This design was run with modified .lib files in place of the original ASAP7 PDK's. Gate delays, capacitances and power were changed (see the excerpt below), so these are not the results of the original ASAP7. The PDK's .lef, .gds and wire RC files are unchanged.

[config.mk]
export PLATFORM = asap7
export DESIGN_NAME = sobel_window_gen
export DESIGN_NICKNAME = d
export VERILOG_FILES = /design/src/rtl/sobel_window_gen_pkg.sv /design/src/rtl/sobel_window_gen_line_buffer.sv /design/src/rtl/sobel_window_gen.sv
export SDC_FILE = /design/constraint.sdc
export NUM_CORES = 1
export LEC_CHECK = 0
export BUFFER_PORTS_ARGS = -buffer_cell BUFx2_ASAP7_75t_R
export CORE_AREA = 1 1 14.2 24.2
export CORNER = WC
export CTS_CLUSTER_SIZE = 14
export DETAILED_ROUTE_END_ITERATION = 10
export DIE_AREA = 0 0 15.2 25.2
export PLACE_DENSITY_LB_ADDON = 0.15
export SYNTH_ARGS = -nofsm -noshare
export SYNTH_HDL_FRONTEND = slang
export SYNTH_SLANG_ARGS = --single-unit
export WC_NLDM_LIB_FILES = /design/modified/asap7sc7p5t_AO_RVT_SS_nldm_211120.lib /design/modified/asap7sc7p5t_INVBUF_RVT_SS_nldm_220122.lib /design/modified/asap7sc7p5t_OA_RVT_SS_nldm_211120.lib /design/modified/asap7sc7p5t_SIMPLE_RVT_SS_nldm_211120.lib /design/modified/asap7sc7p5t_SEQ_RVT_SS_nldm_220123.lib
[constraint.sdc]
# times in ps, capacitances in fF
create_clock -name clk -period 318 [get_ports clk]
set_clock_uncertainty 5 [all_clocks]
set_input_delay 0 -clock clk [delete_from_list [all_inputs] [get_ports clk]]
set_output_delay 0 -clock clk [all_outputs]
set_load 0.5 [all_outputs]
[src/rtl/sobel_window_gen_pkg.sv]
// rtl/sobel_window_gen_pkg.sv - shared constants for the Sobel 3x3 window generator
package sobel_window_gen_pkg;
   localparam int DATA_W_DEF = 8;
   localparam int WIN_TAPS   = 9;
   // Slot k = 3*r + c, r/c counted from the window's top-left pixel
   localparam int WIN_TL = 0;
   localparam int WIN_TC = 1;
   localparam int WIN_TR = 2;
   localparam int WIN_ML = 3;
   localparam int WIN_MC = 4;
   localparam int WIN_MR = 5;
   localparam int WIN_BL = 6;
   localparam int WIN_BC = 7;
   localparam int WIN_BR = 8;
endpackage

[src/rtl/sobel_window_gen_line_buffer.sv]
// rtl/sobel_window_gen_line_buffer.sv - column-addressed line store
// Read returns the value held before this cycle's write; contents are never reset.
module sobel_window_gen_line_buffer #(
   parameter int DEPTH  = 8,
   parameter int DATA_W = 8
) (
   input  logic                     clk,
   input  logic [$clog2(DEPTH)-1:0] addr,
   input  logic                     wr_en,
   input  logic [DATA_W-1:0]        wr_data,
   output logic [DATA_W-1:0]        rd_data
);
   logic [DATA_W-1:0] r_mem [DEPTH];

   assign rd_data = r_mem[addr];

   always_ff @(posedge clk) begin
      if (wr_en) begin
         r_mem[addr] <= wr_data;
      end
   end
endmodule

[src/rtl/sobel_window_gen.sv]
// rtl/sobel_window_gen.sv - raster pixel sink producing registered 3x3 neighbourhoods
// Two line buffers feed the upper window rows; windows are emitted for interior centres only.
module sobel_window_gen
   import sobel_window_gen_pkg::*;
#(
   parameter int WIDTH  = 8,
   parameter int HEIGHT = 8,
   parameter int DATA_W = DATA_W_DEF
) (
   input  logic                         clk,
   input  logic                         rst_n,
   input  logic [DATA_W-1:0]            pixel_in,
   input  logic                         valid_in,
   output logic [WIN_TAPS*DATA_W-1:0]   win_out,
   output logic                         win_valid,
   output logic [$clog2(HEIGHT)-1:0]    win_row,
   output logic [$clog2(WIDTH)-1:0]     win_col,
   output logic                         frame_done
);
   localparam int ROW_W = $clog2(HEIGHT);
   localparam int COL_W = $clog2(WIDTH);

   logic [ROW_W-1:0]  r_row;
   logic [COL_W-1:0]  r_col;
   logic [DATA_W-1:0] r_win [WIN_TAPS];
   logic              r_win_valid;
   logic [ROW_W-1:0]  r_win_row;
   logic [COL_W-1:0]  r_win_col;
   logic              r_frame_done;

   logic [DATA_W-1:0] w_lb1_rd;
   logic [DATA_W-1:0] w_lb2_rd;
   logic              w_last_col;
   logic              w_last_row;
   logic              w_emit;

   assign w_last_col = (r_col == COL_W'(WIDTH - 1));
   assign w_last_row = (r_row == ROW_W'(HEIGHT - 1));
   // The row/col >= 2 gate keeps stale left columns and previous-frame lines out of every window
   assign w_emit     = valid_in && (r_row >= ROW_W'(2)) && (r_col >= COL_W'(2));

   sobel_window_gen_line_buffer #(.DEPTH(WIDTH), .DATA_W(DATA_W)) u_lb1 (
      .clk     (clk),
      .addr    (r_col),
      .wr_en   (valid_in),
      .wr_data (pixel_in),
      .rd_data (w_lb1_rd)
   );

   sobel_window_gen_line_buffer #(.DEPTH(WIDTH), .DATA_W(DATA_W)) u_lb2 (
      .clk     (clk),
      .addr    (r_col),
      .wr_en   (valid_in),
      .wr_data (w_lb1_rd),
      .rd_data (w_lb2_rd)
   );

   always_ff @(posedge clk or negedge rst_n) begin
      if (!rst_n) begin
         r_row <= '0;
         r_col <= '0;
      end else if (valid_in) begin
         if (w_last_col) begin
            r_col <= '0;
            r_row <= w_last_row ? '0 : r_row + ROW_W'(1);
         end else begin
            r_col <= r_col + COL_W'(1);
         end
      end
   end

   always_ff @(posedge clk or negedge rst_n) begin
      if (!rst_n) begin
         for (int k = 0; k < WIN_TAPS; k++) begin
            r_win[k] <= '0;
         end
      end else if (valid_in) begin
         r_win[WIN_TL] <= r_win[WIN_TC];
         r_win[WIN_TC] <= r_win[WIN_TR];
         r_win[WIN_TR] <= w_lb2_rd;
         r_win[WIN_ML] <= r_win[WIN_MC];
         r_win[WIN_MC] <= r_win[WIN_MR];
         r_win[WIN_MR] <= w_lb1_rd;
         r_win[WIN_BL] <= r_win[WIN_BC];
         r_win[WIN_BC] <= r_win[WIN_BR];
         r_win[WIN_BR] <= pixel_in;
      end
   end

   always_ff @(posedge clk or negedge rst_n) begin
      if (!rst_n) begin
         r_win_valid  <= 1'b0;
         r_win_row    <= '0;
         r_win_col    <= '0;
         r_frame_done <= 1'b0;
      end else begin
         r_win_valid  <= w_emit;
         r_frame_done <= valid_in && w_last_col && w_last_row;
         if (w_emit) begin
            r_win_row <= r_row - ROW_W'(1);
            r_win_col <= r_col - COL_W'(1);
         end
      end
   end

   for (genvar k = 0; k < WIN_TAPS; k++) begin : g_pack
      assign win_out[k*DATA_W +: DATA_W] = r_win[k];
   end

   assign win_valid  = r_win_valid;
   assign win_row    = r_win_row;
   assign win_col    = r_win_col;
   assign frame_done = r_frame_done;
endmodule

[asap7_excerpts/config.mk]
# Some lines of asap7/config.mk
# The design's config.mk overrides what is set with ?=.
export DONT_USE_CELLS          = *x1p*_ASAP7* *xp*_ASAP7*
export DONT_USE_CELLS          += SDF* ICG*
export MIN_ROUTING_LAYER       ?= M2
export MIN_CLK_ROUTING_LAYER   ?= M4
export MAX_ROUTING_LAYER       ?= M7
[asap7_excerpts/tech.lef]
# Some lines of asap7/lef/asap7_tech_1x_201209.lef
LAYER M1
  TYPE ROUTING ;
  DIRECTION VERTICAL ;
  PITCH 0.036 ;
  WIDTH 0.018 ;
END M1
LAYER M2
  TYPE ROUTING ;
  DIRECTION HORIZONTAL ;
  WIDTH 0.018 ;
  PITCH 0.045 0.036 ;
END M2
LAYER M3
  TYPE ROUTING ;
  DIRECTION VERTICAL ;
  PITCH 0.036 ;
  WIDTH 0.018 ;
END M3
LAYER M4
  TYPE ROUTING ;
  DIRECTION HORIZONTAL ;
  PITCH 0.048 ;
  WIDTH 0.024 ;
END M4
LAYER M5
  TYPE ROUTING ;
  DIRECTION VERTICAL ;
  PITCH 0.048 ;
  WIDTH 0.024 ;
END M5
LAYER M6
  TYPE ROUTING ;
  DIRECTION HORIZONTAL ;
  PITCH 0.064 ;
  WIDTH 0.032 ;
END M6
LAYER M7
  TYPE ROUTING ;
  DIRECTION VERTICAL ;
  PITCH 0.064 ;
  WIDTH 0.032 ;
  TYPE ROUTING ;
  DIRECTION VERTICAL ;
END M7
# Some lines of asap7/lef/asap7sc7p5t_28_R_1x_220121a.lef
SITE asap7sc7p5t
  CLASS CORE ;
  SIZE 0.054 BY 0.270 ;
END asap7sc7p5t
[asap7_excerpts/setRC.tcl]
# Some lines of asap7/setRC.tcl
# kohm/um and fF/um, for estimates until the routed wires are extracted.
set_layer_rc -layer M2 -resistance 4.62311E-02 -capacitance 1.84542E-01
set_layer_rc -layer M3 -resistance 3.63251E-02 -capacitance 1.53955E-01
set_layer_rc -layer M4 -resistance 2.03083E-02 -capacitance 1.89434E-01
set_layer_rc -layer M5 -resistance 1.93005E-02 -capacitance 1.71593E-01
set_layer_rc -layer M6 -resistance 1.18619E-02 -capacitance 1.76146E-01
set_layer_rc -layer M7 -resistance 1.25311E-02 -capacitance 1.47030E-01
set_wire_rc -signal -resistance 3.23151E-02 -capacitance 1.73323E-01
set_wire_rc -clock -resistance 5.13971E-02 -capacitance 1.44549E-01
[asap7_excerpts/modified/cells.lib]
/* modified .lib (not the original values) */
/* Excerpt of the modified library that the flow read. It holds, for a selection of cell families,
   the type with the most instances after synthesis of the first run. Some cells of the worst setup
   path after synthesis of the first run are included. Delay tables are given for some arcs of that
   path, cut to the rows and columns near its slews and loads. Of an arc's conditions, only those
   that set its delay on the path are kept. The other tables are samples, cut to their first index
   points. All files have the units and conditions of the first. Everything else is left out. */
/* /design/modified/asap7sc7p5t_AO_RVT_SS_nldm_211120.lib (modified) */
library (asap7sc7p5t_AO_RVT_SS_nldm_211120) {
  delay_model : table_lookup;
  capacitive_load_unit (1,ff);
  leakage_power_unit : "1pW";
  time_unit : "1ps";
  voltage_unit : "1V";
  nom_voltage : 0.63;
  lu_table_template (delay_template_7x7_x1) {
    variable_1 : input_net_transition;
    variable_2 : total_output_net_capacitance;
  }
  cell (AO21x1_ASAP7_75t_R) {
    area : 0.08748;
    leakage_power () {
      value : 2361.44;
    }
    pin (Y) {
      direction : output;
      function : "(A1 * A2) + (B)";
      timing () {
        related_pin : "A1";
        timing_sense : positive_unate;
        timing_type : combinational;
        cell_rise (delay_template_7x7_x1) {
          index_1 ("5, 10");
          index_2 ("0.72, 1.44, 2.88");
          values ( \
            "12.7558, 15.4702, 20.471", \
            "13.4086, 16.1245, 21.1247" \
          );
        }
      }
    }
    pin (A1) {
      direction : input;
      capacitance : 0.391025;
    }
    pin (A2) {
      direction : input;
      capacitance : 0.401472;
    }
    pin (B) {
      direction : input;
      capacitance : 0.402147;
    }
  }
}
/* /design/modified/asap7sc7p5t_INVBUF_RVT_SS_nldm_220122.lib (modified) */
library (asap7sc7p5t_INVBUF_RVT_SS_nldm_211120) {
  lu_table_template (delay_template_7x7_x1) {
    variable_1 : input_net_transition;
    variable_2 : total_output_net_capacitance;
  }
  power_lut_template (power_template_7x7_x1) {
    variable_1 : input_transition_time;
    variable_2 : total_output_net_capacitance;
  }
  cell (BUFx2_ASAP7_75t_R) {
    area : 0.0729;
    leakage_power () {
      value : 2281.94;
    }
    pin (Y) {
      direction : output;
      function : "A";
      internal_power () {
        related_pin : "A";
        rise_power (power_template_7x7_x1) {
          index_1 ("5, 10");
          index_2 ("1.44, 2.88, 5.76");
          values ( \
            "0.146519, 0.153193, 0.158416", \
            "0.144494, 0.150944, 0.156222" \
          );
        }
      }
    }
    pin (A) {
      direction : input;
      capacitance : 0.400135;
    }
  }
  cell (BUFx6f_ASAP7_75t_R) {
    area : 0.1458;
    pin (Y) {
      direction : output;
      function : "A";
      timing () {
        related_pin : "A";
        timing_sense : positive_unate;
        timing_type : combinational;
        cell_fall (delay_template_7x7_x1) {
          index_1 ("5, 10, 20, 40");
          index_2 ("2.88, 5.76, 11.52");
          values ( \
            "12.186, 13.9446, 16.8737", \
            "13.1691, 14.8944, 17.7979", \
            "14.9803, 16.7401, 19.6758", \
            "18.5582, 20.33, 23.2503" \
          );
        }
      }
    }
    pin (A) {
      direction : input;
      capacitance : 0.8842;
    }
  }
  cell (INVx1_ASAP7_75t_R) {
    area : 0.04374;
    leakage_power () {
      value : 629.371;
    }
    pin (Y) {
      direction : output;
      function : "!A";
      timing () {
        related_pin : "A";
        timing_sense : negative_unate;
        timing_type : combinational;
        cell_rise (delay_template_7x7_x1) {
          index_1 ("5, 10, 20");
          index_2 ("0.72, 1.44, 2.88");
          values ( \
            "9.04179, 13.3072, 21.7296", \
            "10.652, 14.9468, 23.3789", \
            "13.8411, 18.2262, 26.6772" \
          );
        }
      }
    }
    pin (A) {
      direction : input;
      capacitance : 0.561403;
    }
  }
}
/* /design/modified/asap7sc7p5t_OA_RVT_SS_nldm_211120.lib (modified) */
library (asap7sc7p5t_OA_RVT_SS_nldm_211120) {
  lu_table_template (delay_template_7x7_x1) {
    variable_1 : input_net_transition;
    variable_2 : total_output_net_capacitance;
  }
  cell (OA21x2_ASAP7_75t_R) {
    area : 0.10206;
    leakage_power () {
      value : 2994.82;
    }
    pin (Y) {
      direction : output;
      function : "(A1 * B) + (A2 * B)";
      timing () {
        related_pin : "A1";
        timing_sense : positive_unate;
        timing_type : combinational;
        cell_rise (delay_template_7x7_x1) {
          index_1 ("5, 10");
          index_2 ("1.44, 2.88");
          values ( \
            "19.6282, 23.3997", \
            "20.6235, 24.4001" \
          );
        }
      }
    }
    pin (A1) {
      direction : input;
      capacitance : 0.441184;
    }
    pin (A2) {
      direction : input;
      capacitance : 0.466915;
    }
    pin (B) {
      direction : input;
      capacitance : 0.457183;
    }
  }
}
/* /design/modified/asap7sc7p5t_SIMPLE_RVT_SS_nldm_211120.lib (modified) */
library (asap7sc7p5t_SIMPLE_RVT_SS_nldm_211120) {
  lu_table_template (delay_template_7x7_x1) {
    variable_1 : input_net_transition;
    variable_2 : total_output_net_capacitance;
  }
  power_lut_template (power_template_7x7_x1) {
    variable_1 : input_transition_time;
    variable_2 : total_output_net_capacitance;
  }
  cell (AND2x2_ASAP7_75t_R) {
    area : 0.08748;
    leakage_power () {
      value : 3139.26;
    }
    pin (Y) {
      direction : output;
      function : "(A * B)";
      timing () {
        related_pin : "A";
        timing_sense : positive_unate;
        timing_type : combinational;
        cell_rise (delay_template_7x7_x1) {
          index_1 ("5, 10");
          index_2 ("1.44, 2.88");
          values ( \
            "22.382, 26.8698", \
            "23.5098, 27.9955" \
          );
        }
      }
    }
    pin (A) {
      direction : input;
      capacitance : 0.326672;
    }
    pin (B) {
      direction : input;
      capacitance : 0.357983;
    }
  }
  cell (NAND2x1_ASAP7_75t_R) {
    area : 0.08748;
    leakage_power () {
      value : 805.721;
    }
    pin (Y) {
      direction : output;
      function : "(!A) + (!B)";
      timing () {
        related_pin : "A";
        timing_sense : negative_unate;
        timing_type : combinational;
        cell_rise (delay_template_7x7_x1) {
          index_1 ("5, 10");
          index_2 ("0.72, 1.44, 2.88");
          values ( \
            "11.1712, 14.7134, 21.6486", \
            "12.3983, 15.9709, 22.9349" \
          );
        }
      }
      internal_power () {
        related_pin : "B";
        rise_power (power_template_7x7_x1) {
          index_1 ("5, 10, 20");
          index_2 ("0.72, 1.44");
          values ( \
            "0.260121, 0.268257", \
            "0.249438, 0.259626", \
            "0.241142, 0.246637" \
          );
        }
      }
    }
    pin (A) {
      direction : input;
      capacitance : 0.721421;
    }
    pin (B) {
      direction : input;
      capacitance : 0.721066;
    }
  }
  cell (NOR2x1_ASAP7_75t_R) {
    area : 0.08748;
    leakage_power () {
      value : 1690.66;
    }
    pin (Y) {
      direction : output;
      function : "(!A * !B)";
      timing () {
        related_pin : "A";
        timing_sense : negative_unate;
        timing_type : combinational;
        cell_rise (delay_template_7x7_x1) {
          index_1 ("5, 10");
          index_2 ("0.72, 1.44");
          values ( \
            "7.66959, 10.2271", \
            "8.56724, 11.1438" \
          );
        }
      }
    }
    pin (A) {
      direction : input;
      capacitance : 1.01542;
    }
    pin (B) {
      direction : input;
      capacitance : 1.03211;
    }
  }
  cell (OR3x1_ASAP7_75t_R) {
    area : 0.08748;
    leakage_power () {
      value : 1069.55;
    }
    pin (Y) {
      direction : output;
      function : "(A) + (B) + (C)";
    }
    pin (A) {
      direction : input;
      capacitance : 0.483278;
    }
    pin (B) {
      direction : input;
      capacitance : 0.449595;
    }
    pin (C) {
      direction : input;
      capacitance : 0.450053;
    }
  }
  cell (OR4x1_ASAP7_75t_R) {
    area : 0.10206;
    pin (Y) {
      direction : output;
      function : "(A) + (B) + (C) + (D)";
      timing () {
        related_pin : "C";
        timing_sense : positive_unate;
        timing_type : combinational;
        cell_fall (delay_template_7x7_x1) {
          index_1 ("5, 10, 20");
          index_2 ("0.72, 1.44");
          values ( \
            "53.039, 59.0485", \
            "53.9901, 59.9886", \
            "55.7656, 61.7572" \
          );
        }
      }
    }
    pin (A) {
      direction : input;
      capacitance : 0.487509;
    }
    pin (B) {
      direction : input;
      capacitance : 0.448694;
    }
    pin (C) {
      direction : input;
      capacitance : 0.445151;
    }
    pin (D) {
      direction : input;
      capacitance : 0.461952;
    }
  }
  cell (TIEHIx1_ASAP7_75t_R) {
    area : 0.04374;
    leakage_power () {
      value : 0.880246;
    }
    pin (H) {
      direction : output;
      function : "1";
    }
  }
  cell (XNOR2x2_ASAP7_75t_R) {
    area : 0.16038;
    leakage_power () {
      value : 2689.57;
    }
    pin (Y) {
      direction : output;
      function : "(A * B) + (!A * !B)";
    }
    pin (A) {
      direction : input;
      capacitance : 0.640556;
    }
    pin (B) {
      direction : input;
      capacitance : 0.609742;
    }
  }
  cell (XOR2x2_ASAP7_75t_R) {
    area : 0.16038;
    pin (Y) {
      direction : output;
      function : "(A * !B) + (!A * B)";
      timing () {
        related_pin : "B";
        timing_sense : negative_unate;
        timing_type : combinational;
        when : "A";
        cell_rise (delay_template_7x7_x1) {
          index_1 ("10, 20, 40");
          index_2 ("1.44, 2.88");
          values ( \
            "30.8523, 34.5587", \
            "33.0409, 36.7504", \
            "37.1586, 40.8579" \
          );
        }
      }
    }
    pin (A) {
      direction : input;
      capacitance : 0.601551;
    }
    pin (B) {
      direction : input;
      capacitance : 0.639821;
    }
  }
}
/* /design/modified/asap7sc7p5t_SEQ_RVT_SS_nldm_220123.lib (modified) */
library (asap7sc7p5t_SEQ_RVT_SS_nldm_220123) {
  lu_table_template (delay_template_7x7) {
    variable_1 : input_net_transition;
    variable_2 : total_output_net_capacitance;
  }
  power_lut_template (passive_power_template_7x1) {
    variable_1 : input_transition_time;
  }
  cell (DFFASRHQNx1_ASAP7_75t_R) {
    area : 0.37908;
    pin (QN) {
      direction : output;
      function : "IQN";
      timing () {
        related_pin : "CLK";
        timing_sense : non_unate;
        timing_type : rising_edge;
        cell_fall (delay_template_7x7) {
          index_1 ("5, 10, 20");
          index_2 ("0.72, 1.44");
          values ( \
            "76.328, 85.2135", \
            "78.0685, 86.974", \
            "81.585, 90.4682" \
          );
        }
      }
    }
    pin (CLK) {
      direction : input;
      capacitance : 0.403603;
    }
    pin (D) {
      direction : input;
      capacitance : 0.490864;
    }
    pin (RESETN) {
      direction : input;
      capacitance : 0.654743;
    }
    pin (SETN) {
      direction : input;
      capacitance : 0.954561;
    }
    ff (IQN,IQNN) {
      clear : "!SETN";
      clocked_on : "CLK";
      next_state : "!D";
      preset : "!RESETN";
    }
  }
  cell (DFFHQNx1_ASAP7_75t_R) {
    area : 0.2916;
    leakage_power () {
      value : 3116.76;
    }
    pin (QN) {
      direction : output;
      function : "IQN";
    }
    pin (CLK) {
      direction : input;
      capacitance : 0.415373;
      internal_power () {
        when : "(!D * !QN)";
        fall_power (passive_power_template_7x1) {
          index_1 ("5, 10");
          values ( \
            "0.803318, 0.799574" \
          );
        }
      }
    }
    pin (D) {
      direction : input;
      capacitance : 0.487995;
    }
    ff (IQN,IQNN) {
      clocked_on : "CLK";
      next_state : "!D";
    }
  }
}
# results with the modified .lib
* Cells and area after synthesis of the first run, for the excerpt's cell types
** Instances and area
- NAND2x1 :: count 160, area 13.997 sq um
- BUFx2 :: count 145, area 10.570 sq um
- DFFHQNx1 :: count 128, area 37.325 sq um
- INVx1 :: count 120, area 5.249 sq um
- DFFASRHQNx1 :: count 86, area 32.601 sq um
- OA21x2 :: count 84, area 8.573 sq um
- AO21x1 :: count 78, area 6.823 sq um
- NOR2x1 :: count 54, area 4.724 sq um
- AND2x2 :: count 43, area 3.762 sq um
- OR3x1 :: count 23, area 2.012 sq um
- OR4x1 :: count 6, area 0.612 sq um
- XNOR2x2 :: count 3, area 0.481 sq um
- XOR2x2 :: count 3, area 0.481 sq um
- BUFx6f :: count 2, area 0.292 sq um
- TIEHIx1 :: count 1, area 0.044 sq um
- types not in the excerpt (19) :: count 155, area 22.220 sq um
- all cells :: count 1091, area 149.766 sq um

* Cell delays on the worst setup path before layout of the first run
Ideal clock, no wire load.
** Launch
- Path type :: reg-to-reg
- Clock arrival at the launching flip-flop :: 0.0 ps
** Arc by arc
- DFFASRHQNx1 :: timing arc CLK->QN, transitions rise->fall, input slew 0.0 ps, output load 0.88 fF, cell delay 76.6 ps
- BUFx6f :: timing arc A->Y, transitions fall->fall, input slew 35.4 ps, output load 4.20 fF, cell delay 18.5 ps
- BUFx6f :: timing arc A->Y, transitions fall->fall, input slew 7.8 ps, output load 6.12 fF, cell delay 14.7 ps
- OR4x1 :: timing arc C->Y, transitions fall->fall, input slew 9.1 ps, output load 1.21 fF, cell delay 57.9 ps
- OR3x1 :: timing arc C->Y, transitions fall->fall, input slew 26.2 ps, output load 2.35 fF, cell delay 55.7 ps
- XOR2x2 :: timing arc B->Y, transitions fall->rise, input slew 33.8 ps, output load 0.49 fF, cell delay 33.4 ps
** At the end point
- Arrival :: 256.8 ps
- Required time :: 281.9 ps
- Path slack :: 25.1 ps

# results with the modified .lib
==> flow_summary_export.csv, run 1 <==
group,metric,value,unit
power,power_density,25100,nW/µm²
setup_path,path_max_fanout,41,
placement,gp_congestion,0.564,
global_route,grt_max_degree,69,
global_route,grt_pass1_wl,4.71,mm
route,first_pass_iters,4,
logic_synthesis,synth.avg_cell_area,0.137,µm²
sta,setup_violations,0,
sta,finalCritPeriodShare,0.946,
setup_path,r2r-start,"r_col[1]",
route,drc,0,
setup_path,r2r_end,"win_out[20]",
setup_path,rrSetupSlack,17,ps
clock_tree,clockRootBuffer,"BUFx8",
cells_and_area,fillers,1603,
setup_path,cp_slowest_cell,"DFFASRHQNx1",
setup_path,reg2reg_depth,6,
global_route,grt_most_used_layer,"M3",
route,dr_total_vias,9404,
global_route,m4_usage,0.0161,
die,die-height,25.2,µm
power,ir_drop,5900,µV
logic_synthesis,yosysWarnings,1,
route,drtIter0Drc,231,
setup_path,startpoint,"r_col[1]",
worst_hold_path,hold_path.class,"primary input to flip-flop",
cells_and_area,area_delta_synth_final,12.8,%
setup_path,cp-start-kind,"flip-flop",
logic_synthesis,synthFlopType,"DFFHQNx1",
logic_synthesis,async_flop_share,0.402,
power,total_leakage_power,1880,nW
outcome,status,"finished clean",
setup_path,slowest_delay,76,ps
setup_path,path_cells,"BUFx6f -> BUFx3 -> NAND2x1 -> OA211x2 -> OR3x1 -> OA211x2",
die,rows,85,
route,ant_nets,0,
die,initial_utilization,0.497,
global_route,grt_pass1_vias,8608,
logic_synthesis,syn_inst,1091,
cells_and_area,instances_no_fill,1412,
cells_and_area,seq_area,69.9,µm²
clock_tree,cts_buffers,19,
clock_tree,cts_tree,"done",
sta,max_slew.worst_pin.slew,154,ps
clock_tree,clock_path_buffers,3,
clock_tree,holdBufCountCts,51,
clock_tree,clock_sinks,214,
global_route,gr-usage-all-layers,0.0964,
clock_tree,postCtsSetupBuffers,0,
logic_synthesis,synth-seq-cells,214,
sta,relSlewSlack,0.517,
global_route,use_m3,0.219,
sta,drv_slew,0,
sta,totalNegativeSetupSlack,0,ps
cells_and_area,multiInputGateArea,63.3,µm²
setup_path,crit_family,"flip-flops",
setup_path,cp.arrival,341,ps
sta,rsz0062_at_grt,"no",
setup_path,path_depth,6,
clock_tree,clkSlewWorstSetupHoldPaths,9,ps
die,ioPinCount,91,
setup_path,cp-end-kind,"flip-flop",
clock_tree,insertion_delay,58,ps
cells_and_area,antenna_cells,0,
logic_synthesis,synth_cell_types,34,
setup_path,crit_end,"win_out[20]",
sta,fmax,3320,MHz
cells_and_area,fin_nets,1243,
setup_path,worstSetupPathType,"flip-flop to flip-flop",
global_route,gr-usage-m2,0.211,
logic_synthesis,netlist_area,150,µm²
route,vias_per_cell,6.66,
route,routedWlPerCell,2.17,µm
placement,port_buffers,90,
run,maxCapViolCount,0,
setup_path,cpMostUsedCell,"OA211x2",
logic_synthesis,synth.yosys.seq_area_share,0.467,
placement,dp_cells,1330,
setup_path,cp.buffers_inverters,2,
clock_tree,cts_resized,0,
sta,fin_crit,301,ps
sta,hold_violations,0,
clock_tree,htree_levels,1,
die,die_area,383,µm²
cells_and_area,fin_util,0.561,
global_route,grt_overflow,0,
die,coreArea,301,µm²
cells_and_area,drive_gt1_frac,0.356,
route,wl,3.07,mm
placement,detailed_place_hpwl,2.15,mm
setup_path,required,358,ps
die,die_w,15.2,µm
## power by group
part           switching, mW  internal, mW
sequential             0.167          1.97
combinational          0.595         0.953
clock                  0.215         0.346
## cell usage in the layout (no fill, tap or decap), types with 7 or more instances in the layout
| cell type | count |
|---|---|
| DFFHQNx1 | 128 |
| OA31x2 | 21 |
| BUFx6f | 10 |
| OR3x1 | 23 |
| INVx1 | 120 |
| BUFx3 | 36 |
| OA211x2 | 41 |
| DFFASRHQNx1 | 86 |
| AND3x1 | 7 |
| BUFx2 | 150 |
| AO31x2 | 17 |
| TIEHIx1 | 86 |
| NAND2x1 | 160 |
| AND4x1 | 9 |
| BUFx16f | 16 |
| OA21x2 | 84 |
| OAI21x1 | 17 |
| AOI21x1 | 7 |
| NOR2x1 | 54 |
| AND2x2 | 43 |
| AO21x1 | 78 |
## state kept, by name, summed over array words and instances (netlist names)
signal	flops
frame_done	1
u_lb1.r_mem	64
u_lb2.r_mem	64
win_out	72
r_col	3
win_valid	1
r_row	3
win_col	3
win_row	3
## metrics by stage
stage,setup WS (ps),area (µm²),hold WS (ps),total power [mW]
final,17.2,169,6.71,4.25
after floorplan,25.1,153,-31.8,3.53
after CTS,24.4,169,3.85,4.26
after detailed placement,26.8,158,1.39,3.67
after global routing,15.6,169,3.35,4.36
after global placement,29.6,158,2.00,3.66
## cells in the mapped netlist (7+ instances only)
cell         count  area, µm²
AO21x1          78       6.82
AND4x1           9      0.919
INVx1          120       5.25
OA31x2          21       4.59
OA21x2          84       8.57
BUFx2          145       10.6
AOI21x1          7      0.816
AND2x2          43       3.76
OR3x1           23       2.01
NOR2x1          54       4.72
DFFASRHQNx1     86       32.6
DFFHQNx1       128       37.3
OAI21x1         17       1.98
OA211x2         41       4.78
AND3x1           7      0.612
NAND2x1        160       14.0
AO31x2          17       3.97
## worst min path at each step
stage | startpoint | to | slack [ps] | cells after the start
2_1_floorplan | rst_n | frame_done | -32 | 0
3_3_place_gp | rst_n | win_out[49] | 2 | 1
3_5_place_dp | rst_n | win_out[49] | 1 | 1
4_1_cts | valid_in | win_out[47] | 4 | 6
5_1_grt | valid_in | win_out[47] | 3 | 6
6_report | valid_in | win_out[47] | 7 | 6
## per-layer routing
layer,wire (µm),up-vias
M7,0,-
M4,198,47
M6,0,0
M3,1660,354
M5,61,0
M2,1150,5330
M1,-,3673
## cell families (layout without fill, tap and decap cells)
kind of cell | count (synthesis) | in the layout | synth area share
xor+xnor | 6 | 6 | 0.00643
buf+inv | 272 | 338 | 0.110
compound gates | 286 | 286 | 0.231
other cells | 1 | 86 | 0.000292
flops | 214 | 214 | 0.467
simple gates | 312 | 312 | 0.185
## layout make-up
class                      instances  share of cell area
sequential                       214               0.414
multi-input combinational        604               0.375
timing repair buffer             186              0.0877
clock buffer                      29              0.0378
inverter                         121              0.0314
tap                              170              0.0294
tie                               86              0.0223
clock inverter                     2             0.00276
## tightest hold or removal path, cell delays in order
cell and delay, ps:
BUFx2 12, BUFx2 13, BUFx3 16, BUFx2 20
AO31x2 14, BUFx2 13
Note: power is estimated with default switching activity, not from simulation.
==> run 2: changes to the inputs <==
CTS_BUF_LIST = BUFx8_ASAP7_75t_R BUFx16f_ASAP7_75t_R   (was unset)
# results with the modified .lib
==> run 2 against run 1 <==
  * Power fell by 0.46%
  * Largest cell class unchanged
  * Highest routed layer unchanged
  * Register-to-register slack barely moved
  * Critical endpoint unchanged
  * Design area fell by 0.17%
  * Setup slack improved by 1.3 ps
  * First-iteration DRC count fell by 3.5%
  * Clock power fell by 3%
  * Critical path type unchanged
  * Sequential share of layout area rose by 0.072 points
==> flow_summary_export.csv, run 2 (synthesis results as in run 1) <==
group,metric,value,unit
route,drtIter0Drc,223,
setup_path,cp-start-kind,"flip-flop",
clock_tree,htree_levels,1,
cells_and_area,fillers,1605,
setup_path,reg2reg_depth,6,
die,die-height,25.2,µm
setup_path,cp.buffers_inverters,2,
power,seq_power_share,0.505,
power,p_sw,0.977,mW
power,combPwrFrac,0.366,
placement,gp_congestion,0.564,
global_route,grt_pass1_vias,8610,
cells_and_area,layout_commonest_cell,"NAND2x1",
clock_tree,insertion_delay,58,ps
clock_tree,cts_resized,0,
setup_path,rrSetupSlack,19,ps
clock_tree,postCtsSetupBuffers,0,
sta,relSlewSlack,0.522,
worst_hold_path,hp-start,"valid_in",
route,drc,0,
die,coreArea,301,µm²
global_route,grt_overflow,0,
worst_hold_path,min_path_cells,6,
die,rows,85,
setup_path,cp.arrival,339,ps
sta,fin_crit,299,ps
clock_tree,clkSlewWorstSetupHoldPaths,10,ps
sta,drv_slew,0,
global_route,grt_pass1_wl,4.71,mm
die,die_w,15.2,µm
sta,fmax,3340,MHz
run,maxCapViolCount,0,
global_route,gr-usage-all-layers,0.0964,
die,initial_utilization,0.497,
clock_tree,clock_sinks,214,
setup_path,cp-end-kind,"flip-flop",
setup_path,path_cells,"BUFx6f -> BUFx3 -> NAND2x1 -> OA211x2 -> OR3x1 -> OA211x2",
die,die_area,383,µm²
worst_hold_path,holdPathEnd,"win_out[47]",
setup_path,required,358,ps
cells_and_area,fin_util,0.560,
clock_tree,clock_path_buffers,3,
sta,setup_slack,18.5,ps
outcome,status,"finished clean",
sta,max_slew.worst_pin.slew,153,ps
sta,rsz0062_at_grt,"no",
cells_and_area,fin_nets,1243,
clock_tree,cts_buffers,19,
clock_tree,cts_tree,"done",
cells_and_area,area_delta_synth_final,12.6,%
power,power_density,25100,nW/µm²
placement,dp_cells,1330,
route,wl,3.06,mm
cells_and_area,antenna_cells,0,
route,routedWlPerCell,2.17,µm
route,first_pass_iters,4,
sta,totalNegativeSetupSlack,0,ps
sta,finalCritPeriodShare,0.942,
setup_path,path_max_fanout,41,
setup_path,worstSetupPathType,"flip-flop to flip-flop",
placement,port_buffers,90,
cells_and_area,instances_no_fill,1412,
route,vias_per_cell,6.66,
power,power,4.23,mW
placement,detailed_place_hpwl,2.15,mm
placement,dpl_worst_slack,26.8,ps
route,dr_total_vias,9403,
sta,setup_violations,0,
cells_and_area,drive_gt1_frac,0.348,
cells_and_area,final_cell_mix,"NAND2x1 (160), BUFx2 (140), INVx1 (130)",
power,ir_drop,5540,µV
route,ant_nets,0,
worst_hold_path,hold_path.class,"primary input to flip-flop",
die,ioPinCount,91,
setup_path,cpMostUsedCell,"OA211x2",
setup_path,r2r-start,"r_col[1]",
setup_path,slowest_delay,76,ps
power,p_clk_frac,0.129,
power,power.share.switching,0.231,
sta,hold_violations,0,
setup_path,crit_family,"flip-flops",
power,p_int,3.25,mW
global_route,grt_max_degree,69,
setup_path,cp_slowest_cell,"DFFASRHQNx1",
clock_tree,clockRootBuffer,"BUFx8",
power,total_leakage_power,1870,nW
setup_path,r2r_end,"win_out[20]",
cells_and_area,largest_reg_flops,72,
run 2: per-stage QoR:
step	hold WS [ps]	area (µm²)
after floorplan	-31.8	153
after global placement	2.00	158
after detailed placement	1.39	158
after CTS	3.73	169
after global routing	2.33	169
final	4.61	169
run 2: metal layers:
layer	vias to the layer above	global-route usage	wire length (µm)
M1	3673	-	-
M2	5339	0.211	1140
M3	342	0.218	1650
M4	49	0.0166	195
M5	0	0.0188	63
M6	0	0	0
M7	-	0	0
run 2: cell type report:
cell class / count / area [µm²] / area share
clock buffers: 19 / 5.66 / 0.0336
clock inverters: 12 / 0.904 / 0.00536
inverters: 121 / 5.31 / 0.0315
multi-input cells: 604 / 63.3 / 0.375
flip-flops and latches: 214 / 69.9 / 0.415
well taps: 170 / 4.96 / 0.0294
tie cells: 86 / 3.76 / 0.0223
repair buffers: 186 / 14.8 / 0.0879
run 2: what timing repair did:
action	CTS	global route
setup endpoints to repair	0	0
hold endpoints to repair	197	0
hold buffers	51	0
run 2: worst reg2reg max path, stage delays in order, from the launching register on:
cell         delay [ps]
DFFASRHQNx1          76
BUFx6f               22
BUFx3                47
NAND2x1              26
OA211x2              34
OR3x1                41
OA211x2              36
run 2: how the worst max path moves through the flow:
stage | start | endpoint | slack [ps] | cells past startpoint
after floorplan | r_col[1] | r_row[2] | 25 | 5
after detailed placement | r_col[1] | r_row[2] | 27 | 4
after global placement | r_col[0] | u_lb1.r_mem[4][2] | 30 | 5
after CTS | r_col[1] | win_out[20] | 24 | 6
final | r_col[1] | win_out[20] | 19 | 6
after global routing | r_col[0] | win_out[41] | 15 | 4
run 2: power groups by stage:
stage / logic, mW / clock network (mW) / registers (mW)
global placement: 1.51 / 0 / 2.15
CTS: 1.55 / 0.550 / 2.14
global route: 1.62 / 0.571 / 2.15
floorplan: 1.40 / 0 / 2.12
detailed placement: 1.52 / 0 / 2.15
finish: 1.55 / 0.543 / 2.14
==> run 3: changes to the inputs <==
ABC_AREA = 1   (was unset)
CORE_AREA = 1 1 14.5 24.7   (was 1 1 14.2 24.2)
DIE_AREA = 0 0 15.5 25.7   (was 0 0 15.2 25.2)
# results with the modified .lib
==> run 3 against run 2 <==
  * Via count shrank 4.2%
  * Utilization fell by 2.6 points
  * Setup slack better by 1.5 ps
  * Critical endpoint is now u_lb2.r_mem[2][3]
  * Routed wire length shrank 3.8%
  * Highest routed layer unchanged
  * Synthesized area increased by 4.0%
  * Die area is 4.0% higher
  * Sequential share of layout area is essentially flat
  * Sequential cell count is the same
  * Hold slack lost 3.5 ps
  * Largest cell class unchanged
  * Register-to-register slack improved by 2 ps
==> flow_summary_export.csv, run 3 <==
group,metric,value,unit
setup_path,required,345,ps
setup_path,startpoint,"r_col[0]",
logic_synthesis,synth_xor_area_frac,0.00515,
logic_synthesis,synth.avg_cell_area,0.132,µm²
clock_tree,postCtsSetupBuffers,0,
logic_synthesis,yosysTopAreaCellShare,0.240,
cells_and_area,antenna_cells,0,
logic_synthesis,syn_inst,1182,
clock_tree,clockRootBuffer,"BUFx8",
setup_path,rrSetupSlack,20,ps
die,coreArea,316,µm²
logic_synthesis,netlist_area,156,µm²
route,routedWlPerCell,2.02,µm
outcome,status,"finished clean",
cells_and_area,final_cell_mix,"NOR2x1 (265), AO21x1 (144), INVx1 (140)",
die,die-height,25.7,µm
cells_and_area,instances_no_fill,1453,
logic_synthesis,synthFlopType,"DFFHQNx1",
clock_tree,clock_sinks,214,
cells_and_area,largest_reg_flops,72,
clock_tree,htree_levels,1,
logic_synthesis,synthAdderAreaFrac,0,
sta,setup_slack,20.0,ps
route,first_pass_iters,3,
logic_synthesis,synth_compound_area_frac,0.218,
cells_and_area,seq_area,69.9,µm²
cells_and_area,layout_commonest_cell,"NOR2x1",
die,initial_utilization,0.493,
route,drtIter0Drc,202,
die,rows,87,
sta,max_slew.worst_pin.slew,121,ps
sta,finalCritPeriodShare,0.937,
setup_path,path_max_fanout,22,
clock_tree,clock_path_buffers,3,
sta,fin_crit,298,ps
setup_path,cp.arrival,325,ps
route,dr_total_vias,9007,
sta,relSlewSlack,0.621,
power,power_density,24500,nW/µm²
logic_synthesis,synth_comb_area_leader,"compound AO/OA/AOI/OAI gates",
logic_synthesis,synthTopCellsByCount,"NOR2x1 (265), BUFx2 (146), AO21x1 (144)",
die,ioPinCount,91,
global_route,grt_pass1_wl,4.57,mm
clock_tree,cts_buffers,19,
global_route,grt_overflow,0,
cells_and_area,fin_nets,1280,
logic_synthesis,async_flop_share,0.402,
power,power,4.13,mW
setup_path,cp-end-kind,"flip-flop",
power,ir_drop,7530,µV
clock_tree,cts_resized,0,
placement,dpl_worst_slack,19.0,ps
sta,whs,1.09,ps
logic_synthesis,synth.most_common_cell,"NOR2x1",
global_route,gr-usage-all-layers,0.0895,
clock_tree,clkSlewWorstSetupHoldPaths,9,ps
setup_path,path_depth,8,
cells_and_area,multiInputGateArea,64.0,µm²
cells_and_area,area_delta_synth_final,8.29,%
die,die_w,15.5,µm
route,wl,2.94,mm
clock_tree,insertion_delay,56,ps
setup_path,cp.buffers_inverters,4,
setup_path,cp-start-kind,"flip-flop",
global_route,grt_most_used_layer,"M3",
logic_synthesis,synthSimpleGateAreaFrac,0.188,
clock_tree,cts_tree,"done",
logic_synthesis,synth.yosys.seq_area_share,0.449,
setup_path,r2r_end,"u_lb2.r_mem[2][3]",
power,total_leakage_power,1910,nW
setup_path,cp_slowest_cell,"DFFASRHQNx1",
cells_and_area,drive_gt1_frac,0.187,
setup_path,r2r-start,"r_col[0]",
global_route,grt_max_degree,84,
setup_path,path_cells,"BUFx3 -> INVx6 -> NOR2x2 -> INVx2 -> NOR2x1 -> BUFx3 -> NOR2x1 -> AOI21x1",
placement,dp_cells,1372,
placement,gp_congestion,0.564,
setup_path,reg2reg_depth,8,
sta,totalNegativeSetupSlack,0,ps
route,vias_per_cell,6.20,
route,drc,0,
global_route,gr-usage-m2,0.194,
placement,port_buffers,90,
logic_synthesis,yosysTopAreaCell,"DFFHQNx1",
logic_synthesis,synthTopCellsByArea,"DFFHQNx1 (24%), DFFASRHQNx1 (21%), NOR2x1 (15%), AO21x1 (8.1%), AOI21x1 (7.9%)",
placement,detailed_place_hpwl,2.03,mm
setup_path,crit_end,"u_lb2.r_mem[2][3]",
sta,hold_violations,0,
global_route,use_m3,0.205,
worst_hold_path,hold_path.class,"primary input to flip-flop",
logic_synthesis,synth-seq-cells,214,
setup_path,slowest_delay,76,ps
die,die_area,398,µm²
logic_synthesis,synth_cell_types,30,
clock_tree,holdBufCountCts,50,
setup_path,crit_family,"buffers and inverters",
logic_synthesis,yosysWarnings,1,
sta,fmax,3360,MHz
route,ant_nets,0,
global_route,m4_usage,0.0158,
sta,drv_slew,0,
sta,rsz0062_at_grt,"no",
cells_and_area,fillers,1698,
sta,setup_violations,0,
global_route,grt_pass1_vias,8420,
run,maxCapViolCount,0,
setup_path,worstSetupPathType,"flip-flop to flip-flop",
[run 3: worst min path at each step]
| stage | from | slack (ps) | endpoint | cells past startpoint |
|---|---|---|---|---|
| after global placement | pixel_in[1] | 15 | win_out[65] | 2 |
| final | pixel_in[7] | 1 | u_lb1.r_mem[0][7] | 5 |
| after CTS | pixel_in[7] | 2 | u_lb1.r_mem[0][7] | 5 |
| after floorplan | rst_n | -32 | frame_done | 0 |
| after detailed placement | pixel_in[3] | 16 | win_out[67] | 2 |
| after global routing | pixel_in[7] | 2 | u_lb1.r_mem[0][7] | 5 |
[run 3: layer usage]
metal	wire, µm	part of all wire	vias to the layer above
M1	-	-	3673
M2	1120	0.38	4998
M3	1610	0.55	296
M4	173	0.059	40
M5	43	0.015	0
M6	0	0	0
M7	0	0	-
[run 3: area by class of cell]
cell class,instances,area share
sequential,214,0.415
multi-input combinational,640,0.379
timing repair buffer,171,0.0788
inverter,137,0.0374
clock buffer,19,0.0335
tap,174,0.0301
tie,86,0.0223
clock inverter,12,0.00372
[run 3: kinds of logic (layout without fill, tap and decap cells)]
kind of cell	after synthesis	after routing
flip-flops	214	214
buffers and inverters	327	339
AO/OA/AOI/OAI	325	325
AND/OR/NAND/NOR	310	310
XOR/XNOR	5	5
other	1	86
[run 3: power by group]
group / leakage [nW] / switching (mW) / internal, mW / total, mW
clock: 155 / 0.211 / 0.325 / 0.536
combinational: 1170 / 0.758 / 0.685 / 1.44
sequential: 593 / 0.188 / 1.97 / 2.15
[run 3: tightest hold or removal path, delay by kind of cell]
| kind | cells | cell delay, ps |
|---|---|---|
| AO/OA/AOI/OAI | 1 | 17 |
| buffers and inverters | 4 | 60 |
[run 3: through the flow]
stage           util  instance area, µm²
6_report       0.534                 169
5_1_grt        0.534                 169
4_1_cts        0.534                 169
3_5_place_dp   0.502                 159
3_3_place_gp   0.502                 159
2_1_floorplan      -                 159
